===== src/rtl/arf_rat.sv =====
// Architectural register file plus register alias table: renames destinations at dispatch,
// commits values at retire, and answers two source lookups with a same-cycle retire bypass.
module arf_rat #(
  parameter int N_ARF_REGS     = 32,
  parameter int REG_DATA_WIDTH = 32,
  parameter int ROB_ID_WIDTH   = 4,
  parameter int ARF_ID_WIDTH   = $clog2(N_ARF_REGS)
) (
  input  logic                      clk,
  input  logic                      rst_aH,
  input  logic                      dispatch_valid,
  input  logic                      dispatch_ready,
  input  logic                      dispatch_dst_valid,
  input  logic [ARF_ID_WIDTH-1:0]   dispatch_dst_arf_id,
  input  logic [ROB_ID_WIDTH-1:0]   dispatch_rob_id,
  input  logic [ARF_ID_WIDTH-1:0]   src1_arf_id,
  input  logic [ARF_ID_WIDTH-1:0]   src2_arf_id,
  output logic                      src1_busy,
  output logic                      src2_busy,
  output logic [ROB_ID_WIDTH-1:0]   src1_rob_id,
  output logic [ROB_ID_WIDTH-1:0]   src2_rob_id,
  output logic [REG_DATA_WIDTH-1:0] src1_data,
  output logic [REG_DATA_WIDTH-1:0] src2_data,
  input  logic                      retire,
  input  logic [ROB_ID_WIDTH-1:0]   retire_rob_id,
  input  logic [ARF_ID_WIDTH-1:0]   retire_arf_id,
  input  logic [REG_DATA_WIDTH-1:0] retire_reg_data,
  input  logic                      flush
);

  logic [REG_DATA_WIDTH-1:0] arf_data   [N_ARF_REGS];
  logic                      rat_busy   [N_ARF_REGS];
  logic [ROB_ID_WIDTH-1:0]   rat_rob_id [N_ARF_REGS];

  // Handshake: a dispatch takes effect only when dispatch_valid and dispatch_ready are both
  // high at the rising edge; this block never pushes back, so it has no ready of its own.
  logic dispatch_fire;
  logic rename_en;
  logic retire_en;

  assign dispatch_fire = dispatch_valid & dispatch_ready;
  assign rename_en     = dispatch_fire & dispatch_dst_valid & (dispatch_dst_arf_id != '0) & ~flush;
  assign retire_en     = retire & (retire_arf_id != '0);

  // Rename is applied after the retire clear so a same-register dispatch wins.
  always_ff @(posedge clk or posedge rst_aH) begin
    if (rst_aH) begin
      for (int i = 0; i < N_ARF_REGS; i++) begin
        arf_data[i]   <= '0;
        rat_busy[i]   <= 1'b0;
        rat_rob_id[i] <= '0;
      end
    end else begin
      if (flush) begin
        for (int i = 0; i < N_ARF_REGS; i++) rat_busy[i] <= 1'b0;
      end
      if (retire_en) begin
        arf_data[retire_arf_id] <= retire_reg_data;
        if (!flush && rat_busy[retire_arf_id] && (rat_rob_id[retire_arf_id] == retire_rob_id))
          rat_busy[retire_arf_id] <= 1'b0;
      end
      if (rename_en) begin
        rat_busy[dispatch_dst_arf_id]   <= 1'b1;
        rat_rob_id[dispatch_dst_arf_id] <= dispatch_rob_id;
      end
    end
  end

  logic [ARF_ID_WIDTH-1:0]   src_id   [2];
  logic                      lk_busy  [2];
  logic [ROB_ID_WIDTH-1:0]   lk_rob   [2];
  logic [REG_DATA_WIDTH-1:0] lk_data  [2];

  assign src_id[0] = src1_arf_id;
  assign src_id[1] = src2_arf_id;

  // Lookups see pre-edge state; a retiring youngest producer is forwarded directly.
  always_comb begin
    for (int p = 0; p < 2; p++) begin
      lk_busy[p] = 1'b0;
      lk_rob[p]  = '0;
      lk_data[p] = '0;
      if (!rst_aH && (src_id[p] != '0)) begin
        lk_rob[p] = rat_rob_id[src_id[p]];
        if (rat_busy[src_id[p]] && retire && (rat_rob_id[src_id[p]] == retire_rob_id)
            && (retire_arf_id == src_id[p])) begin
          lk_data[p] = retire_reg_data;
        end else if (rat_busy[src_id[p]]) begin
          lk_busy[p] = 1'b1;
          lk_data[p] = arf_data[src_id[p]];
        end else begin
          lk_data[p] = arf_data[src_id[p]];
        end
      end
    end
  end

  assign src1_busy   = lk_busy[0];
  assign src2_busy   = lk_busy[1];
  assign src1_rob_id = lk_rob[0];
  assign src2_rob_id = lk_rob[1];
  assign src1_data   = lk_data[0];
  assign src2_data   = lk_data[1];

endmodule


===== config.mk =====
export PLATFORM = asap7
export DESIGN_NAME = arf_rat
export DESIGN_NICKNAME = d
export VERILOG_FILES = /design/src/rtl/arf_rat.sv
export SDC_FILE = /design/constraint.sdc
export NUM_CORES = 2
export LEC_CHECK = 0
export BUFFER_PORTS_ARGS = -buffer_cell BUFx2_ASAP7_75t_R
export CAP_MARGIN = 20
export CORE_MARGIN = 0.5
export CORE_UTILIZATION = 35
export CORNER = WC
export CTS_CLUSTER_DIAMETER = 30
export DETAILED_ROUTE_END_ITERATION = 12
export GPL_ROUTABILITY_DRIVEN = 0
export GPL_TIMING_DRIVEN = 0
export PLACE_DENSITY_LB_ADDON = 0.12
export SYNTH_ARGS = -nofsm -noshare
export SYNTH_HDL_FRONTEND = slang
export SYNTH_SLANG_ARGS = --single-unit

===== constraint.sdc =====
# times in ps, capacitances in fF
create_clock -name clk -period 11690 [get_ports clk]
set_input_delay 1753.5 -clock clk [delete_from_list [all_inputs] [get_ports clk]]
set_output_delay 1753.5 -clock clk [all_outputs]
set_load 1 [all_outputs]

After elaboration in Yosys (flattened, before gate mapping):

Cells that the tools add are included.

* eq/ne operators: 5
* bitwise logic cells: 13
* muxes and demuxes: 50
* $lt $le $gt $ge: 6
* reductions and logical operators: 18

Operators by type and width (number)
* 1024-bit bitwise mux: 1
* 32-bit two-way mux: 13
* 32-bit binary-select mux with 5-bit select: 2
* 32-bit demux with 5-bit select: 1
* 128-bit bitwise mux: 1
* 4-bit binary-select mux with 5-bit select: 3
* 4-bit two-way mux: 9
* 32-bit bitwise AND: 1
* 32-bit inverter: 1
* 32-bit bitwise OR: 1
* 6-bit >= comparator, second input constant: 4
* 5-bit inverter with 6-bit output: 4
* 4-bit demux with 5-bit select: 1
* 5-bit nonzero test: 4
* 1-bit binary-select mux with 5-bit select: 3
* 1-bit two-way mux: 14
* 4-bit == test: 3
* 1-bit logical AND: 12
* 6-bit by 1-bit less-than comparator with 1-bit output, second input constant: 2
* 1-bit demux with 5-bit select: 2
* 5-bit == test: 2
* 1-bit bitwise AND: 5
* 1-bit logical NOT: 2
* 1-bit inverter: 1

* input bits: 67
* bits in registers: 1184
* output and inout bits: 74

Logic depth before layout (Yosys ltp):

* depth after elaboration: 11
* mapped depth: 13

Least setup slack after synthesis:

Ideal clock, no wire load.

* path kind: in2out
* start point: input rst_aH
* end point: output src2_data[0]
* buffers on the path: 2
* setup slack: 1567.8 ps
* data arrival time: 8368.7 ps
* stages: 5
* required time: 9936.5 ps
* cells stage by stage: INVx1 OA21x2 BUFx2 BUFx2 OA21x2

* word-level cells in the longest chain between the ends: 3

RTL lines
* from (decl): line 10 `input logic rst_aH,`
* 1-bit logical NOT: line 83 `if (!rst_aH && (src_id[p] != '0)) begin`
* 1-bit logical AND: line 83
* 32-bit two-way mux: line 83
* to (decl): line 23 `output logic [REG_DATA_WIDTH-1:0] src2_data,`

Every way passes these cells.

Worst setup path in the final report:

* start point: input src2_arf_id[1]
* end point: output src2_data[14]

* word-level cells in the longest chain between the ends: 9
* elaborated cells between the ends (all ways): 19

RTL lines
* from (decl): line 17 `input logic [ARF_ID_WIDTH-1:0] src2_arf_id,`
* 5-bit inverter with 6-bit output (implied by the code)
* 4-bit binary-select mux with 5-bit select or 1-bit binary-select mux with 5-bit select (tied branches): line 85, 88
* 4-bit two-way mux (implied by the code) or 1-bit two-way mux (tied branches) (2 in series): line 85, 88
* 4-bit == test or 1-bit logical AND (tied branches): line 85 `if (rat_busy[src_id[p]] && retire && (rat_rob_id[src_id[p]] == retire_rob_id)`
* 1-bit logical AND: line 85
* 1-bit logical AND: line 86 `&& (retire_arf_id == src_id[p])) begin`
* 32-bit two-way mux: line 85
* 32-bit two-way mux *: line 83

Mark *: on every way between the ends. The rest lies on a longest branch, timed or not. The select of a mux whose other input is x is not followed.

==> metrics.md <==
| Metric | Value |
|---|---|
| Status | complete, no violations |
| Largest net degree at the start of global routing | 39 |
| Top FF cell, synth | DFFASRHQNx1 |
| Nets | 10,500 |
| LEAKAGE | 12.3 uW |
| Setup CP Type | input pin to primary output |
| Post-synth top cells | NAND2x1, OA21x2, DFFASRHQNx1, AO21x1, OA211x2 |
| Yosys top cell area share | 37.9% |
| Vias in the first global route | 85,000 |
| GRT Util Overall | 19.8% |
| Worst Clk Skew | 14.8 ps |
| Clock buffers created by TritonCTS | 82 |
| Starting DRT DRC Count | 3,435 |
| # IOs | 141 |
| TritonCTS clock tree | done |
| Congestion Overflow GR | 0 |
| Clk root buf | BUFx16f |
| Final worst-path cycle share | 37.3% |
| Peak Freq | 229 MHz |
| Row count | 211 |
| M4 routed WL | 10.3 mm |
| Min-Delay Path Depth | 1 |
| Worst Hold End | rat_busy[31] |
| Hold_ws | 87.0 ps |
| Worst-skew pair later-pin latency | 172 ps |
| Wirelength per Cell | 5.33 microns |
| CTS Sinks | 1,148 |
| Final slew viol count | 0 |
| Warnings from Yosys | 1 |
| HP Class | flop to flop |
| H-tree depth | 3 |
| Post-synthesis sequential area ratio | 37.9% |
| Synth top area cells | DFFASRHQNx1, NAND2x1, OA21x2 |
| Hold Buf Count CTS | 0 |
| FF+latch count, synth | 1,148 |
| Fin crit period | 4362 ps |
| Post-synth top area cell | DFFASRHQNx1 |
| Worst-path clk slew | 19 ps |
| Crit start category | input pin |
| Post-CTS sizing | 0 |
| Peak VDD IR | 0.154 mV |
| Reg-to-Reg End | rat_busy[1] |
| Critical Path End Type | primary output |
| Area grow syn2layout | 11.6% |
| RSZ-0062 raised after global routing | false |
| Worst path arrival time | 2609 ps |
| Routed vias | 110,000 |
| Yosys cell types | 38 |
| Layout fillers | 16,600 |
| MaxCap Viol Count | 0 |
| IO buf count | 133 |
| DRC violations left | 0 |
| Most common cell in the netlist | NAND2x1 |
| Initial core utilization | 35.2% |
| First-pass GRT wire length | 74.6 mm |
| WP data required | 9937 ps |
| DRT M2 WL | 18.9 mm |
| Area of the multi-input gates | 608 sq um |
| DP HPWL | 45.5 mm |
| Share of cells above drive strength 1 | 36.5% |
| Die Area | 3400 sq um |
| # Post-CTS Setup Buffers | 0 |
| Synth Instances | 8,983 |
| Worst-margin pin slew | 249 ps |
| Clk buf depth | 4 |
| Synthesized area | 1150 sq um |
| N_diodes | 0 |
| Post-DR vias/cell | 9.93 |
| Ys async rst share | 100% |
| Start of the worst register-to-register path | rat_rob_id[64] |
| Die width | 58.3 microns |
| R2R depth | 10 |
| Routed M3 length | 26.3 mm |
| Worst min-delay path startpoint | rat_busy[31] |
| Register area | 435 sq um |
| Slew HR | 22.1% |
| Synthesized area per cell | 0.128 sq um |
| Final setup viols | 0 |
| Hold Fails Final Rpt | 0 |
| Pwr/cell area | 269 nW/um^2 |
| Die height | 58.3 microns |
| Core ar. | 3260 sq um |
| Total chip power | 345 uW |
| Final ANT Viol Nets | 0 |
| FF-to-FF setup slack | 11,014 ps |
| Worst-path fanout max | 10 |
| DRT Pass-1 Iters | 6 |
| Final WL | 59.0 mm |
layout make-up:
class                           instances  share of cell area [%]
Buffer                               1007                    5.93
Tie cell                             1148                    3.92
Timing Repair Buffer                  170                    1.67
Clock buffer                          113                    3.12
Multi-Input combinational cell       6170                    47.5
Tap cell                              635                    1.45
Sequential cell                      1148                    34.0
Clock inverter                         29                   0.231
Inverter                              657                    2.25
metrics by stage:
stage | setup TNS, ps | setup slack (ps) | std cells | utilization (%) | cell area, sq um
5_1_grt | 0 | 7334 | 11100 | 39.3 | 1280
4_1_cts | 0 | 7360 | 11100 | 39.3 | 1280
6_report | 0 | 7328 | 11100 | 39.3 | 1280
2_1_floorplan | 0 | 1568 | 10100 | - | 1200
3_5_place_dp | 0 | 7363 | 10900 | 38.0 | 1240
3_3_place_gp | -28935 | -811 | 10900 | 37.6 | 1230
routing by layer:
| metal | up-vias | global-route usage (%) | share of wire, % |
|---|---|---|---|
| M7 | - | 0 | 0 |
| M6 | 0 | 0.0799 | 0.12 |
| M5 | 71 | 7.06 | 6.0 |
| M4 | 1624 | 11.4 | 17 |
| M3 | 12500 | 37.5 | 45 |
| M2 | 62900 | 42.2 | 32 |
| M1 | 32800 | - | - |
critical path: stages:
cell and delay, ps:
BUFx2 31, BUFx3 49, BUFx2 79, BUFx2 105, BUFx2 114, NOR2x1 35, AO21x1 40, AO21x1 46
OA211x2 55, AO21x1 48, AO21x1 48, OA31x2 58, OA21x2 54, BUFx2 40
layout by cell type, fill, tap and decap left out, drive strengths merged, types with 35 or more instances in the layout:
master,instances
BUF,1290
OA21,1293
AO32,42
AND3,127
OR4,44
OR3,368
AO221,67
AND4,36
DFFASRHQN,1148
TIEHI,1148
NAND2,1567
NOR2,188
INV,685
OA211,1068
AND2,71
OAI21,35
AO21,1123
power breakdown:
group / switching (uW) / leakage, uW / total [uW] / internal (uW)
Combinational: 57.9 / 8.47 / 122 / 56.0
Sequential: 14.3 / 2.94 / 122 / 105
Clock: 38.3 / 0.931 / 100 / 61.1
Total: 110 / 12.3 / 345 / 222
flip-flops by register name (all words and copies together), names as in the netlist:
| name | count |
|---|---|
| arf_data | 992 |
| rat_busy | 32 |
| rat_rob_id | 124 |
worst max-delay path by stage:
stage | from | endpoint | slack, ps | cells after the start
final | src2_arf_id[1] | src2_data[14] | 7328 | 14
after global placement | rst_aH | src2_data[2] | -811 | 7
after floorplan | rst_aH | src2_data[0] | 1568 | 5
after global routing | src2_arf_id[1] | src2_data[14] | 7334 | 14
after CTS | src2_arf_id[1] | src2_data[14] | 7360 | 14
after detailed placement | src2_arf_id[1] | src2_data[14] | 7363 | 14
cell families (layout without fill, tap and decap cells):
logic type,Yosys count,after routing,synth area share (%)
buffers and inverters,1664,1976,9.12
other,1,1148,0.00381
flip-flops,1148,1148,37.9
AND/OR/NAND/NOR,2446,2446,18.9
AO/OA/AOI/OAI,3716,3716,34.0
XOR/XNOR,8,8,0.113
Power figures use the tool's default switching activity.
